## config.mk

```make
export PLATFORM = ihp-sg13g2
export DESIGN_NAME = vga_register_panel
export DESIGN_NICKNAME = d
export VERILOG_FILES = /design/src/rtl/vga_register_panel.sv
export SDC_FILE = /design/constraint.sdc
export NUM_CORES = 1
export LEC_CHECK = 0
export BUFFER_PORTS_ARGS = -buffer_cell sg13g2_buf_2
export CAP_MARGIN = 20
export CORE_AREA = 20 20 168 171
export CTS_CLUSTER_SIZE = 6
export DETAILED_ROUTE_END_ITERATION = 8
export DIE_AREA = 0 0 188 191
export GPL_ROUTABILITY_DRIVEN = 0
export PLACE_DENSITY = 0.82
export SETUP_SLACK_MARGIN = 0.2
export SLEW_MARGIN = 20
export SYNTH_ARGS = -nofsm -noshare
export SYNTH_HDL_FRONTEND = slang
export SYNTH_SLANG_ARGS = --single-unit
```

## constraint.sdc

```tcl
create_clock -name clk -period 2 [get_ports clk]
set_clock_uncertainty 0.2 [all_clocks]
set_input_delay 0.2 -clock clk [delete_from_list [all_inputs] [get_ports clk]]
set_output_delay 0.2 -clock clk [all_outputs]
set_load 0.02 [all_outputs]
```

## src/rtl/vga_register_panel.sv

```systemverilog
// vga_register_panel: on-screen overlay that draws CHANNELS rows of WIDTH-bit register values
// as coloured bit cells. All channels are snapshotted at each frame start. A channel whose
// value changed at a frame start is highlighted for HOLD_FRAMES frames.
//
// Ports:
//   clk          system clock, rising edge
//   reset_n      asynchronous active-low reset
//   data_in      packed register values, channel i = data_in[i*WIDTH +: WIDTH]
//   highlight_en enables change detection at frame start
//   vga_h/vga_v  current pixel position
//   pixel_out    RGB for the position presented two cycles earlier
//   display_on   pixel_out belongs to a cell (aligned with pixel_out)
//   frame_start  one-cycle registered pulse per detected frame start
module vga_register_panel #(
   parameter int unsigned CHANNELS    = 7,
   parameter int unsigned WIDTH       = 8,
   parameter int unsigned START_H     = 50,
   parameter int unsigned START_V     = 10,
   parameter int unsigned ROW_PITCH   = 30,
   parameter int unsigned COL_PITCH   = 25,
   parameter int unsigned CELL_W      = 20,
   parameter int unsigned CELL_H      = 20,
   parameter int unsigned HOLD_FRAMES = 30,
   parameter logic [23:0] ON_COLOR    = 24'h00FF00,
   parameter logic [23:0] OFF_COLOR   = 24'h003300,
   parameter logic [23:0] HL_COLOR    = 24'hFF0000,
   parameter logic [23:0] BG_COLOR    = 24'h000000
) (
   input  logic                      clk,
   input  logic                      reset_n,
   input  logic [CHANNELS*WIDTH-1:0] data_in,
   input  logic                      highlight_en,
   input  logic [10:0]               vga_h,
   input  logic [10:0]               vga_v,
   output logic [23:0]               pixel_out,
   output logic                      display_on,
   output logic                      frame_start
);

   localparam int unsigned CNT_W = (HOLD_FRAMES > 0) ? $clog2(HOLD_FRAMES + 1) : 1;
   localparam int unsigned CH_W  = (CHANNELS > 1) ? $clog2(CHANNELS) : 1;
   localparam int unsigned BIT_W = (WIDTH > 1) ? $clog2(WIDTH) : 1;
   localparam logic [CNT_W-1:0] HOLD_LOAD = CNT_W'(HOLD_FRAMES);

   // Half-open range test in 32 bits; positions are at most 2047, so any cell reaching past
   // the 11-bit screen is clipped naturally.
   function automatic logic in_range(input logic [10:0] p, input int unsigned lo,
                                     input int unsigned len);
      int unsigned pw;
      pw = {21'd0, p};
      return (pw >= lo) && (pw < lo + len);
   endfunction

   logic [10:0]                         pos_h_q, pos_v_q;
   logic                                frame_start_q;
   logic [CHANNELS-1:0][WIDTH-1:0]      snap_q, prev_q;
   logic [CHANNELS-1:0][CNT_W-1:0]      cnt_q;
   logic                                hit1_q, hit1_d;
   logic [CH_W-1:0]                     ch1_q, ch1_d;
   logic [BIT_W-1:0]                    bit1_q, bit1_d;
   logic [23:0]                         pixel_q, pixel_d;
   logic                                disp_q;
   logic                                fs_det;
   logic [WIDTH-1:0]                    row_bits;
   logic                                row_hl;
   logic                                cell_bit;

   // A frame start is the first cycle at (0, 0); holding (0, 0) does not retrigger.
   assign fs_det = (vga_h == 11'd0) && (vga_v == 11'd0) &&
                   !((pos_h_q == 11'd0) && (pos_v_q == 11'd0));

   // Stage 1 hit decode. Rows are scanned from the highest index down so the lowest
   // overlapping channel overwrites and wins.
   always_comb begin
      hit1_d = 1'b0;
      ch1_d  = '0;
      bit1_d = '0;
      for (int i = int'(CHANNELS) - 1; i >= 0; i--) begin
         if (in_range(vga_v, START_V + i * ROW_PITCH, CELL_H)) begin
            for (int j = 0; j < int'(WIDTH); j++) begin
               if (in_range(vga_h, START_H + j * COL_PITCH, CELL_W)) begin
                  hit1_d = 1'b1;
                  ch1_d  = CH_W'(i);
                  bit1_d = BIT_W'(int'(WIDTH) - 1 - j);
               end
            end
         end
      end
   end

   // Stage 2 colour lookup against the snapshot and highlight state of this cycle.
   always_comb begin
      row_bits = '0;
      row_hl   = 1'b0;
      cell_bit = 1'b0;
      for (int i = 0; i < int'(CHANNELS); i++) begin
         if (ch1_q == CH_W'(i)) begin
            row_bits = snap_q[i];
            row_hl   = (cnt_q[i] != '0);
         end
      end
      for (int j = 0; j < int'(WIDTH); j++) begin
         if (bit1_q == BIT_W'(j)) cell_bit = row_bits[j];
      end
      if (!hit1_q)       pixel_d = BG_COLOR;
      else if (!cell_bit) pixel_d = OFF_COLOR;
      else if (row_hl)    pixel_d = HL_COLOR;
      else                pixel_d = ON_COLOR;
   end

   always_ff @(posedge clk or negedge reset_n) begin
      if (!reset_n) begin
         pos_h_q       <= 11'h7FF;
         pos_v_q       <= 11'h7FF;
         frame_start_q <= 1'b0;
         snap_q        <= '0;
         prev_q        <= '0;
         cnt_q         <= '0;
         hit1_q        <= 1'b0;
         ch1_q         <= '0;
         bit1_q        <= '0;
         pixel_q       <= '0;
         disp_q        <= 1'b0;
      end else begin
         pos_h_q       <= vga_h;
         pos_v_q       <= vga_v;
         frame_start_q <= fs_det;
         hit1_q        <= hit1_d;
         ch1_q         <= ch1_d;
         bit1_q        <= bit1_d;
         pixel_q       <= pixel_d;
         disp_q        <= hit1_q;
         if (fs_det) begin
            for (int i = 0; i < int'(CHANNELS); i++) begin
               snap_q[i] <= data_in[i*WIDTH +: WIDTH];
               prev_q[i] <= snap_q[i];
               // Compare against the outgoing snapshot; countdown continues even when
               // highlight_en is low.
               if (highlight_en && (data_in[i*WIDTH +: WIDTH] != snap_q[i])) begin
                  cnt_q[i] <= HOLD_LOAD;
               end else if (cnt_q[i] != '0) begin
                  cnt_q[i] <= cnt_q[i] - 1'b1;
               end
            end
         end
      end
   end

   assign pixel_out   = pixel_q;
   assign display_on  = disp_q;
   assign frame_start = frame_start_q;

endmodule

```

==> Word level (Yosys, flattened, before mapping) <==
Index checks and enable logic that the tools add are counted.
W data, S select, Z words.
{ "totals": {"elab_cells": 360, "out_inout_bits": 26, "ff_bits": 146, "inputBits": 81} }
{ "classes": {"n_mux": 228, "order_cmp": 30, "addsub": 7, "reduce_logical": 53, "eq_ne": 20} }
{ "op_table": {"columns": ["cell", "n"], "rows": [
  ["$mux W3", 126],
  ["$lt A11 B8 Y1 const B", 8],
  ["$mux W1", 78],
  ["$ge A11 B8 Y1 const B", 7],
  ["$mux W24", 3],
  ["$mux W5", 14],
  ["$mux W8", 7],
  ["$ne A8 B8 Y1", 7],
  ["$ge A11 B7 Y1 const B", 5],
  ["$lt A11 B7 Y1 const B", 5],
  ["$logic_not A11 Y1", 4],
  ["$reduce_bool A5 Y1", 7],
  ["$sub A5 B1 Y5 const B", 7],
  ["$logic_and A1 B1 Y1", 25],
  ["$ge A11 B6 Y1 const B", 2],
  ["$eq A3 B3 Y1 const B", 7],
  ["$reduce_and A2 Y1", 7],
  ["$reduce_bool A2 Y1", 7],
  ["$eq A3 B2 Y1 const B", 4],
  ["$ge A11 B4 Y1 const B", 1],
  ["$lt A11 B5 Y1 const B", 1],
  ["$lt A11 B6 Y1 const B", 1],
  ["$eq A3 B1 Y1 const B", 2],
  ["$logic_not A3 Y1", 2],
  ["$logic_not A1 Y1", 1]
]} }

==> Logic depth before layout (Yosys ltp) <==
Gate-level depths: netlist of the first run.
{ "depth": {"depth_word": 65, "depth_mapped": 9, "ltp_nobuf": 6} }

==> Worst setup path before layout of the first run <==
Ideal clock, no wire load.
{ "synth_timing": {"path_kind": "input -> register", "from": "in vga_h[2]", "to": "reg cnt_q[17] (netlist bit)", "path_slack_ns": 0.537, "required_ns": 1.681, "path_buffers": 3, "arrival_ns": 1.144, "setup_ns": 0.119, "cell_stages": 8, "cell_sequence": "buf_4 > or3_1 > nor4_2 > nand4_1 > buf_4 > buf_8 > or3_1 > a21o_1"} }
{ "synth_between": {"elab_chain_len": 4} }
{ "synth_rtl": {"columns": ["item", "line_no", "rtl"], "rows": [
  ["from (decl)", "33", "input logic [10:0] vga_h,"],
  ["$logic_not A11 Y1", "69", "assign fs_det = (vga_h == 11'd0) && (vga_v == 11'd0) &&"],
  ["$logic_and A1 B1 Y1 (2 in series)", "69", null],
  ["$reduce_and A2 Y1 (no source line)", null, null],
  ["to (signal, indexed assignment)", "142", "cnt_q[i] <= cnt_q[i] - 1'b1;"],
  ["to (decl)", "57", "logic [CHANNELS-1:0][CNT_W-1:0] cnt_q;"]
]} }
Every way passes these cells.
A chain may end at the register's enable or synchronous reset.

==> Final worst setup path of the first run <==
{ "layout_timing": {"from": "in vga_v[6]", "to": "reg cnt_q[0] (netlist bit)"} }
{ "layout_between": {"elab_chain_len": 4} }
{ "layout_rtl": {"columns": ["item", "line_no", "rtl"], "rows": [
  ["from (decl)", "34", "input logic [10:0] vga_v,"],
  ["$logic_not A11 Y1", "69", null],
  ["$logic_and A1 B1 Y1 (2 in series)", "69", null],
  ["$reduce_and A2 Y1 (no source line)", null, null]
]} }
Every way passes these cells.

==> results summary, run 1 <==
The share of final-layout standard cells stronger than drive strength 1 came out at 19.7%. The worst hold path depth came out at 0. The final design utilization is 74.5%. The total number of placement rows came out at 39. Clock latency on the worst-skew pair, taken at its later pin, is 0.37 ns. The count of inserted tapcells is 0. The detail-routed net length per standard cell came out at 30.6 um. The analysis attributes to cell leakage a power of 509 nW.

The placed wire-length estimate after detailed placement is 19600 um. The Metal2 global-route usage is 29.1%. The hold slack is 0.0310 ns. The critical path contains buffers and inverters numbering 5 combined. The max-slew violation total from the final report came out at 0. After synthesis the netlist holds a flip-flop and latch count of 125. The worst relative slew slack came out at 88.2%.

The net total in the final layout came out at 1014. After synthesis, the cell types taking the most area are dfrbpq_1 (49%), mux2_1 (11%), o21ai_1 (5.9%). The violation count after the first detailed-route iteration is 455. The average via count per standard cell came out at 6.64. Detailed routing inserted a total of 6201 vias. The warning count from the yosys run came out at 1. The maximum fanout count along the critical path is 8.

The number of antenna violations at the first check in global routing is 0. Clock tree synthesis found a total of 125 sinks. Across the VDD grid, the largest voltage drop is 7.06 mV. The synthesis-to-layout area growth came out at 29.8%. The CTS tree is done. Global routing consumed, over all layers together, 10.8% of the routing resources. The number of max-fanout violations in the final report is 1. In this run the biggest area consumer among cell types represents 48.9% of the synthesized area. For this design, the slowest cell found on the critical path is dlygate4sd3_1.

The number of max-cap violations is 0. The instance area at placement is 0.0133 sq mm. The maximum level of the CTS H-tree is 5.

Setup repair after global routing could not meet its margin everywhere. The number of stages on the worst setup path is 10. The flow ran to the end, but the final reports show violations. Of all cell types, the one taking the most synthesized area is dfrbpq_1.

The largest single stage delay on the critical path is 0.36 ns. The kind of cell with the highest combined delay along the critical path is buffers and inverters. The maximum number of pins on one net before global-route repair came out at 17. Global routing consumed, on the Metal3 layer, 15.0% of the routing resources.

The total I/O pin count came out at 107. The setup total negative slack is 0 ns. The signal on the critical path passes through dlygate4sd3_1 -> buf_2 -> nor4_2 -> and2_1 -> nand4_1 -> buf_4 -> buf_2 -> buf_1 -> nor4_2 -> a21o_1.

The power per cell area came out at 433 mW/mm^2. STA puts the critical path data required time at 2.05 ns. The synthesized netlist occupies a cell area of 0.0125 sq mm. The register clock-pin slew on the reported worst setup and hold paths is 0.03 ns. The worst setup path is launched from a primary input. The cell count after placement is 800. The first-pass GRT wire length came out at 44000 um. The cell chosen for the clock root is buf_8. Once layout is done, the placed cells without fillers occupy 0.0162 sq mm. The footprint of the flip-flops and latches came out at 0.00612 sq mm. Sequential elements use 48.9% of the synthesized area. The checks that failed: max-fanout violations.

The floorplan step set the die height to 191 um. The Metal4 layer usage reported by global route came out at 0.757%. At the pin with the least slew margin, the transition time is 0.296 ns. The fraction of the cycle the final worst path needs is 89.3%.

The unique cell type count in the Yosys netlist is 35. The most frequently used cell type in the post-synthesis netlist is dfrbpq_1. The starting utilization of the core area is 57.4%.

The global-route layer with the greatest usage is Metal2. The number of filler cells placed in the layout is 809. In the synthesized netlist, the cells that appear most often are dfrbpq_1 (125), o21ai_1 (81), mux2_1 (75), xnor2_1 (48), inv_1 (45). The number of remaining DRC errors is 0. The final wirelength is 28600 um. The type of destination of the critical path is a flop.

The count of final setup violators came out at 0. The number of cell instances on the worst register-to-register path is 7. The number of iterations in the first detailed-routing pass is 5. The leftover overflow at the end of global routing came out at 0.

The arrival time reported for the critical path endpoint is 1.84 ns. The total count of hold-check failures in the final report came out at 0. The filler-free cell count of the finished design came out at 934.

The number of diodes added for antenna fixing came out at 0. The number of global-route vias before repair is 6145. The area of the core came out at 0.0218 sq mm. The area of the die is 0.0359 sq mm.

Buffers inserted during clock tree synthesis total 49. The post-route minimum period is 1.79 ns. The count of input and output buffers came out at 98. The number of nets with antenna violations after detailed routing is 0.

The multi-input gate area in the final layout came out at 0.00557 sq mm. The longest clock path from root to sink contains 3 buffers. The mean area per synthesized cell came out at 18.2 sq um. The achievable frequency came out at 560 MHz. The worst hold path belongs to the class flop to flop. For this run, the leading register cell type out of synthesis is dfrbpq_1. The number of standard cells after synthesis is 689. The critical path start-end classification is primary input to flop. The die extent in x came out at 188 um.
==> through the flow <==
stage | setup slack [ns] | power (W)
after floorplan | 0.537 | 0.00350
after global placement | 0.216 | 0.00363
after detailed placement | 0.168 | 0.00364
after CTS | 0.207 | 0.00703
after global routing | 0.163 | 0.00721
final | 0.215 | 0.00704
==> area by class of cell <==
type                            count  share of cell area (%)
Multi-Input combinational cell    461                    34.3
Sequential cell                   125                    37.7
Timing Repair Buffer              242                    16.8
Clock inverter                      3                   0.101
Clock buffer                       49                    9.26
Inverter                           46                    1.56
Tie cell                            8                   0.357
==> state kept, by name, indices dropped and copies added (netlist names) <==
name and count:
frame_start 1, pos_v_q 11, ch1_q 3, display_on 1, bit1_q 3, pixel_out 3
pos_h_q 11, hit1_q 1, snap_q 56, cnt_q 35
==> logic make-up after synthesis <==
kind of cell | synth area share (%)
muxes | 11.8
and+or+nand+nor | 14.4
DFF | 48.9
xor gates and xnor gates | 6.49
AOI/OAI and AO/OA | 11.6
other | 0.0580
buffers and inverters | 6.68
==> worst paths after layout <==
path                                      end  startpoint  slack, ns
max in group asynchronous           snap_q[2]     reset_n       0.82
worst max register to register  pixel_out[13]    ch1_q[2]       0.25
worst max-delay path                 cnt_q[0]    vga_v[6]       0.21
worst min register to register     display_on      hit1_q       0.03
worst min-delay path               display_on      hit1_q       0.03
min in group asynchronous         frame_start     reset_n       0.25
==> per-layer routing <==
| metal | vias up | routed length [um] |
|---|---|---|
| Metal2 | 2861 | 14700 |
| Metal5 | - | 42 |
| Metal4 | 13 | 2220 |
| Metal3 | 341 | 11600 |
| Metal1 | 2986 | - |
==> report_power, final <==
| group | internal (W) | switching [W] |
|---|---|---|
| clock network | 0.00237 | 0.000948 |
| logic | 0.000173 | 0.000167 |
| registers | 0.00338 | 0.00000384 |
| total | 0.00592 | 0.00112 |
==> placed cells by master (no fill, tap or decap), types with 27 or more instances in the layout <==
| master | synthesis | routed |
|---|---|---|
| dfrbpq_1 | 125 | 125 |
| buf_2 | 8 | 113 |
| o21ai_1 | 81 | 81 |
| dlygate4sd3_1 | 0 | 80 |
| mux2_1 | 75 | 75 |
| xnor2_1 | 48 | 48 |
| inv_1 | 45 | 47 |
| buf_1 | 28 | 44 |
| a21oi_1 | 38 | 38 |
| buf_8 | 2 | 33 |
| nor2_1 | 27 | 27 |
==> repair_timing <==
action,4_1_cts,5_1_grt
gates resized for setup,1,20
hold buffers,80,0
endpoints found under the hold margin,86,0
setup buffers,0,2
setup endpoints to repair,1,79
pin swaps,0,3
Power figures use the tool's default switching activity.
==> inputs of run 2 (changes only) <==
- CORE_AREA: 20 20 168 171 -> 20 20 177 180
- DIE_AREA: 0 0 188 191 -> 0 0 197 200
- PLACE_DENSITY: 0.82 -> 0.77
- clock period: 2 -> 1.4 ns (I/O delays scaled with it)
==> run 2 against run 1 <==
The run ends with negative hold slack, max-fanout violations, negative setup slack unresolved. Utilization decreased by 1.8 points. Power grew 44%. Worst hold slack worse by 0.073 ns. Routed wire length rose by 9.3%. Critical path type unchanged.
==> results summary, run 2 (synthesis gave the netlist of run 1 again) <==
The flow ran to the end, but the final reports show violations. The final reports fail on negative hold slack, max-fanout violations, negative setup slack. The leftover overflow at the end of global routing is 0. The first global-routing pass estimated 47400 um of wire. The placed wire-length estimate after detailed placement is 21600 um. The worst min-delay path class is primary input to flop.

The max-slew violation total from the final report is 0. The H-tree was split into 5 levels. The number of filler cells placed in the layout came out at 935.

The number of cell instances on the worst register-to-register path is 9. The total count of hold-check failures in the final report is 1. The number of remaining DRC errors came out at 0. The Metal3 wirelength from detailed routing came out at 12400 um.

The arrival time reported for the critical path endpoint came out at 1.68 ns. In the detailed route, the total length drawn on Metal4 is 2560 um. Counting flops per register, the top entry is snap_q. STA classifies the critical path startpoint as a primary input.

The area of the core came out at 0.0243 sq mm. The fraction of the cycle the final worst path needs came out at 116%. The number of antenna violations at the first check in global routing was 0. The smallest setup slack after layout came out at -0.223 ns. The worst hold path passes through 6 cells. The number of max-cap violations is 0.

The final instance area is 0.0176 sq mm. The largest registers in the layout are snap_q x56, cnt_q x35. The final wirelength is 31300 um. The total clock buffers created by CTS is 49. The most common cell after layout, fill and taps aside is buf_2. The register clock-pin slew on the reported worst setup and hold paths came out at 0.02 ns. The die covers 0.0394 sq mm. The synthesis-to-layout area growth is 40.8%.

The net total in the final layout came out at 1116. The achievable frequency is 616 MHz. The maximum fanout count along the critical path is 8. The number of sinks driven by the clock tree came out at 125. The number of max-fanout violations in the final report is 1.

VDD sags by at most 16.6 mV. The number of diodes added for antenna fixing came out at 0. The number of iterations in the first detailed-routing pass came out at 5. The endpoint required time on the critical path is 1.45 ns.

The total I/O pin count came out at 107. The maximum number of pins on one net before global-route repair came out at 17. The via count of the routed design came out at 6619.

The setup total negative slack is -15.04 ns. The number of global-route vias before repair is 6659. The hold slack is -0.0422 ns.

For this configuration, the core starts out at a cell density of 51.6%. The clock passes through at most 3 buffers. The cell chosen for the clock root is buf_8. In the layout the commonest cells are buf_2 (123), dfrbpq_1 (116), buf_1 (113), o21ai_1 (81), dlygate4sd3_1 (78). The power per cell area is 575 mW/mm^2. The detailed router finished its first iteration with 502 violations. After detailed routing, the wire length on Metal2 is 16200 um. The count of inserted tapcells is 0.

The average via count per standard cell came out at 6.38. Once placement finished, the instance area stood at 0.0143 sq mm. The share of final-layout standard cells stronger than drive strength 1 is 23.1%. Setup repair after global routing could not meet its margin everywhere. The count of final setup violators is 95. The worst setup path is captured at a flop. The post-route minimum period is 1.62 ns. The actual slew at the worst max-slew pin came out at 0.241 ns. The CTS tree is done. The setup path with the least slack is of type primary input to flop. The count of input and output buffers is 98.

The flip-flop count of the largest register, all copies and words added is 56. The later-pin clock latency in the skew report is 0.37 ns. The total number of placement rows is 41. Global routing used 10.5% of the available tracks across all layers. The worst relative slew slack is 90.4%. The static power due to leakage is 597 nW. The die height is 200 um. Once detail routing completed, the nets flagged for antenna violations numbered 0. The die extent in x came out at 197 um.

The detail-routed net length per standard cell came out at 30.1 um.
-- run 2: cell types whose count changed in the layout (fill, tap and decap cells not counted), moves of 5 or more --
cell	before	now
buf_1	44	113
buf_16	16	21
a21oi_2	0	5
a21oi_1	38	33
buf_8	33	54
buf_2	113	123
dfrbpq_2	0	9
dfrbpq_1	125	116
-- run 2: what timing repair did --
item / 4_1_cts / 5_1_grt
setup buffers: 6 / 7
pin swaps: 7 / 19
endpoints found under the setup margin: 95 / 102
resized for setup: 32 / 27
hold buffers: 80 / 7
hold endpoints to repair: 95 / 10
-- run 2: where the power goes --
part           switching [W]  internal, W  total (W)
registers         0.00000588      0.00483    0.00483
logic               0.000251     0.000275   0.000527
clock network        0.00137      0.00340    0.00477
-- run 2: path summary, 6_finish.rpt --
path | start | to | slack [ns]
min in group asynchronous | reset_n | frame_start | 0.22
min | vga_v[6] | ch1_q[2] | -0.04
max reg2reg | pos_v_q[8] | cnt_q[7] | -0.21
max | vga_v[8] | cnt_q[7] | -0.22
max in group asynchronous | reset_n | display_on | 0.38
min reg2reg | hit1_q | display_on | 0.03
-- run 2: area by class of cell --
cell class / instances / area (sq um) / share of cell area (%)
inverters: 46 / 258 / 1.46
flip-flops and latches: 125 / 6140 / 34.8
clock inverters: 3 / 16.3 / 0.0926
multi-input cells: 461 / 5640 / 32.0
clock buffers: 51 / 1520 / 8.61
repair buffers: 344 / 4000 / 22.7
tie cells: 8 / 58.1 / 0.329
-- run 2: stage by stage --
| step | cells | setup WS, ns | hold slack [ns] | total power (W) | utilization (%) |
|---|---|---|---|---|---|
| final | 1038 | -0.223 | -0.0422 | 0.0101 | 72.7 |
| after global routing | 1038 | -0.298 | -0.0537 | 0.0104 | 72.7 |
| after CTS | 1031 | -0.242 | -0.119 | 0.0101 | 71.9 |
| after detailed placement | 891 | -0.221 | 0.0299 | 0.00524 | 58.9 |
| after global placement | 891 | -0.192 | 0.0346 | 0.00522 | 58.9 |
| after floorplan | 696 | 0.0212 | -0.00916 | 0.00501 | - |
-- run 2: per-layer routing --
metal / GRT usage [%] / vias to the layer above / share of wire (%)
Metal1: - / 3199 / -
Metal2: 28.8 / 3030 / 52
Metal3: 14.5 / 379 / 40
Metal4: 0.721 / 11 / 8.2
Metal5: 0 / - / 0.33
-- run 2: critical path, cell delays in order --
cell and delay (ns):
buf_2 0.05, dlygate4sd3_1 0.39, nor4_2 0.17, and2_1 0.13, nand4_1 0.19, buf_8 0.16
buf_1 0.11, buf_16 0.09, or3_1 0.12, a21o_1 0.11
==> inputs of run 3 (changes only) <==
- MAX_ROUTING_LAYER: unset -> Metal4
==> run 3 against run 2 <==
The run still ends with negative hold slack, max-fanout violations, negative setup slack unresolved. Utilization hardly changed. First-iteration DRC count is 5.4% higher. Setup slack better by 0.0066 ns. Global-route usage is 4.1 points higher. Critical path depth stayed put. Flip-flop and latch count stayed put. Die area stayed put. Via count hardly changed. Combinational power hardly changed. Clock power hardly changed. Routed wire length hardly changed. Final area hardly changed. Largest power group unchanged. Highest routed layer is now Metal4.
==> results summary, run 3 (synthesis gave the netlist of run 1 again) <==
The run finished, with violations left. The final reports fail on negative hold slack, max-fanout violations, negative setup slack. Walking the worst path, the cells encountered are buf_2 -> dlygate4sd3_1 -> nor4_2 -> and2_1 -> nand4_1 -> buf_8 -> buf_1 -> buf_16 -> or3_1 -> a21o_1. The Metal2 global-route usage came out at 28.8%. The starting utilization of the core area is 51.6%. The multi-input gate area in the final layout is 0.00564 sq mm. Tap insertion was completed with 0 tapcells. For the worst-skew pair, the clock arrives at the later sink with an insertion delay of 0.37 ns. For the finished layout, the period the worst path requires is 1.62 ns. The flip-flop count of the largest register, all copies and words added is 56.

The most common cell after layout, fill and taps aside is buf_2. The first-pass GRT wire length came out at 47500 um. After detailed routing, the average wire length per cell comes to 30.1 um. The delay of the slowest critical-path stage came out at 0.39 ns. The area of the die is 0.0394 sq mm. Detailed placement finished with a half-perimeter wire length of 21600 um. STA puts the critical path data required time at 1.45 ns. The worst hold path belongs to the class primary input to flop. The fraction of the cycle the final worst path needs is 115%.

The global-route usage over all layers is 14.7%. The power per cell area came out at 575 mW/mm^2. The total I/O pin count is 107.

The final wirelength is 31300 um. Max-cap violations in this run came to 0. The critical path is of the primary input to flop type. Port buffering added 98 buffers. The finished layout holds 1039 standard cells, fillers aside.

The number of global-route vias before repair came out at 6671. The Metal4 layer usage reported by global route is 0.675%. The slowest stage of the critical path belongs to the cell dlygate4sd3_1. TritonCTS built the clock tree. The number of diodes added for antenna fixing came out at 0.

The number of sinks driven by the clock tree is 125. The number of buffers and inverters on the critical path is 5. Broken down by cell family, the worst path's largest delay share belongs to buffers and inverters.

STA classifies the critical path endpoint as a flop. In the routed layout, each cell is associated on average with a via count of 6.38. In this run the tightest slew margin relative to its limit is 88.8%. The register clock-pin slew on the reported worst setup and hold paths is 0.02 ns.

The number of max-fanout violations in the final report is 1. The count of final setup violators is 95. The arrival time reported for the critical path endpoint is 1.67 ns. The number of antenna violations at the first check in global routing came to 0.

The total number of placement rows is 41. Clock tree synthesis selected as its root buffer the cell buf_8. The number of iterations in the first detailed-routing pass came out at 5.

The total count of hold-check failures in the final report is 1. The worst setup path is launched from a primary input. The maximum fanout count along the critical path came out at 8. The smallest setup slack after layout is -0.216 ns. Once detail routing completed, the nets flagged for antenna violations numbered 0. The top cell types in the final layout, fill and taps aside, are buf_2 (123), dfrbpq_1 (116), buf_1 (114), o21ai_1 (81), dlygate4sd3_1 (78). The number of filler cells placed in the layout is 934. The footprint of the flip-flops and latches is 0.00614 sq mm.

The via count of the routed design is 6624. The maximum number of pins on one net before global-route repair is 17. The number of remaining DRC errors is 0.

In this run the static leakage power is 597 nW. For the pin with the worst max-slew slack, the measured transition is 0.282 ns. The H-tree was split into 5 levels. In the final layout, the registers with the most flip-flops are snap_q x56, cnt_q x35. The hold slack is -0.0395 ns. The total clock buffers created by CTS came out at 49. The max-slew violation total from the final report is 0.

The die height is 200 um. Ranked by flip-flop count, first place goes to snap_q. The synthesis-to-layout area growth is 40.9%. The total overflow left after global routing is 0. The Metal3 demand-to-capacity share in global routing came out at 14.5%. The layer flagged by global routing as most heavily used is Metal2. The cell count after placement came out at 891. Setup repair after global routing could not meet its margin everywhere. In the final design database the tool counted 1117 nets. The violation count after the first detailed-route iteration came out at 529. The achievable frequency is 619 MHz. In the final layout, the share of cells above drive strength 1 is 23.2%. The buffer levels on the longest clock path is 3. IR analysis of the VDD net gives a maximum drop of 6.78 mV. The region available for standard cell placement spans 0.0243 sq mm. The die extent in x came out at 197 um.
## run 3: cell count changes in the layout (fill, tap and decap cells not counted)
cell / delta
mux2_2: +1
mux2_1: -1
buf_1: +1
## run 3: layer usage
layer,up-vias,wire length (um)
Metal1,3196,-
Metal2,3067,16500
Metal3,361,12500
Metal4,0,2270
Metal5,-,0
## run 3: worst paths after layout
check | from | to | slack, ns | depth (start not counted)
hold / removal | vga_v[6] | ch1_q[2] | -0.04 | 6
min in group asynchronous | reset_n | frame_start | 0.21 | 2
max in group asynchronous | reset_n | snap_q[10] | 0.38 | 4
hold reg to reg | hit1_q | display_on | 0.03 | 0
setup reg to reg | pos_v_q[8] | cnt_q[7] | -0.21 | 9
setup / recovery | vga_v[8] | cnt_q[7] | -0.22 | 10
## run 3: what timing repair did
action                                 CTS  global route
pin swaps                                7            19
setup buffers                            6             8
endpoints found under the hold margin   95            10
setup endpoints to repair               95           102
gates resized for setup                 32            28
hold buffers                            80             7
## run 3: area by class of cell
| cell class | instances | share of cell area [%] |
|---|---|---|
| Clock buffer | 51 | 8.61 |
| Inverter | 46 | 1.46 |
| Clock inverter | 3 | 0.0926 |
| Sequential cell | 125 | 34.8 |
| Tie cell | 8 | 0.329 |
| Timing Repair Buffer | 345 | 22.7 |
| Multi-Input combinational cell | 461 | 32.0 |
## run 3: where the power goes
part           switching (W)  internal (W)  total (W)
clock                0.00138       0.00340    0.00478
sequential        0.00000584       0.00483    0.00483
combinational       0.000251      0.000275   0.000527
## run 3: stage by stage
stage / power (W) / utilization, % / instance area [sq um] / setup TNS [ns] / worst slack [ns]
final: 0.0101 / 72.7 / 17600 / -14.98 / -0.216
after global routing: 0.0104 / 72.7 / 17600 / -23.75 / -0.300
after CTS: 0.0101 / 71.9 / 17400 / -19.37 / -0.242
after detailed placement: 0.00524 / 58.9 / 14300 / -16.29 / -0.221
after global placement: 0.00522 / 58.9 / 14300 / -13.03 / -0.192
after floorplan: 0.00501 / - / 12700 / 0 / 0.0212
## run 3: worst reg2reg max path, delay by kind of cell (launching register included)
family / cells / stage delay, ns
simple gates: 5 / 0.69
flops: 1 / 0.18
compound gates: 1 / 0.09
buf+inv: 3 / 0.35
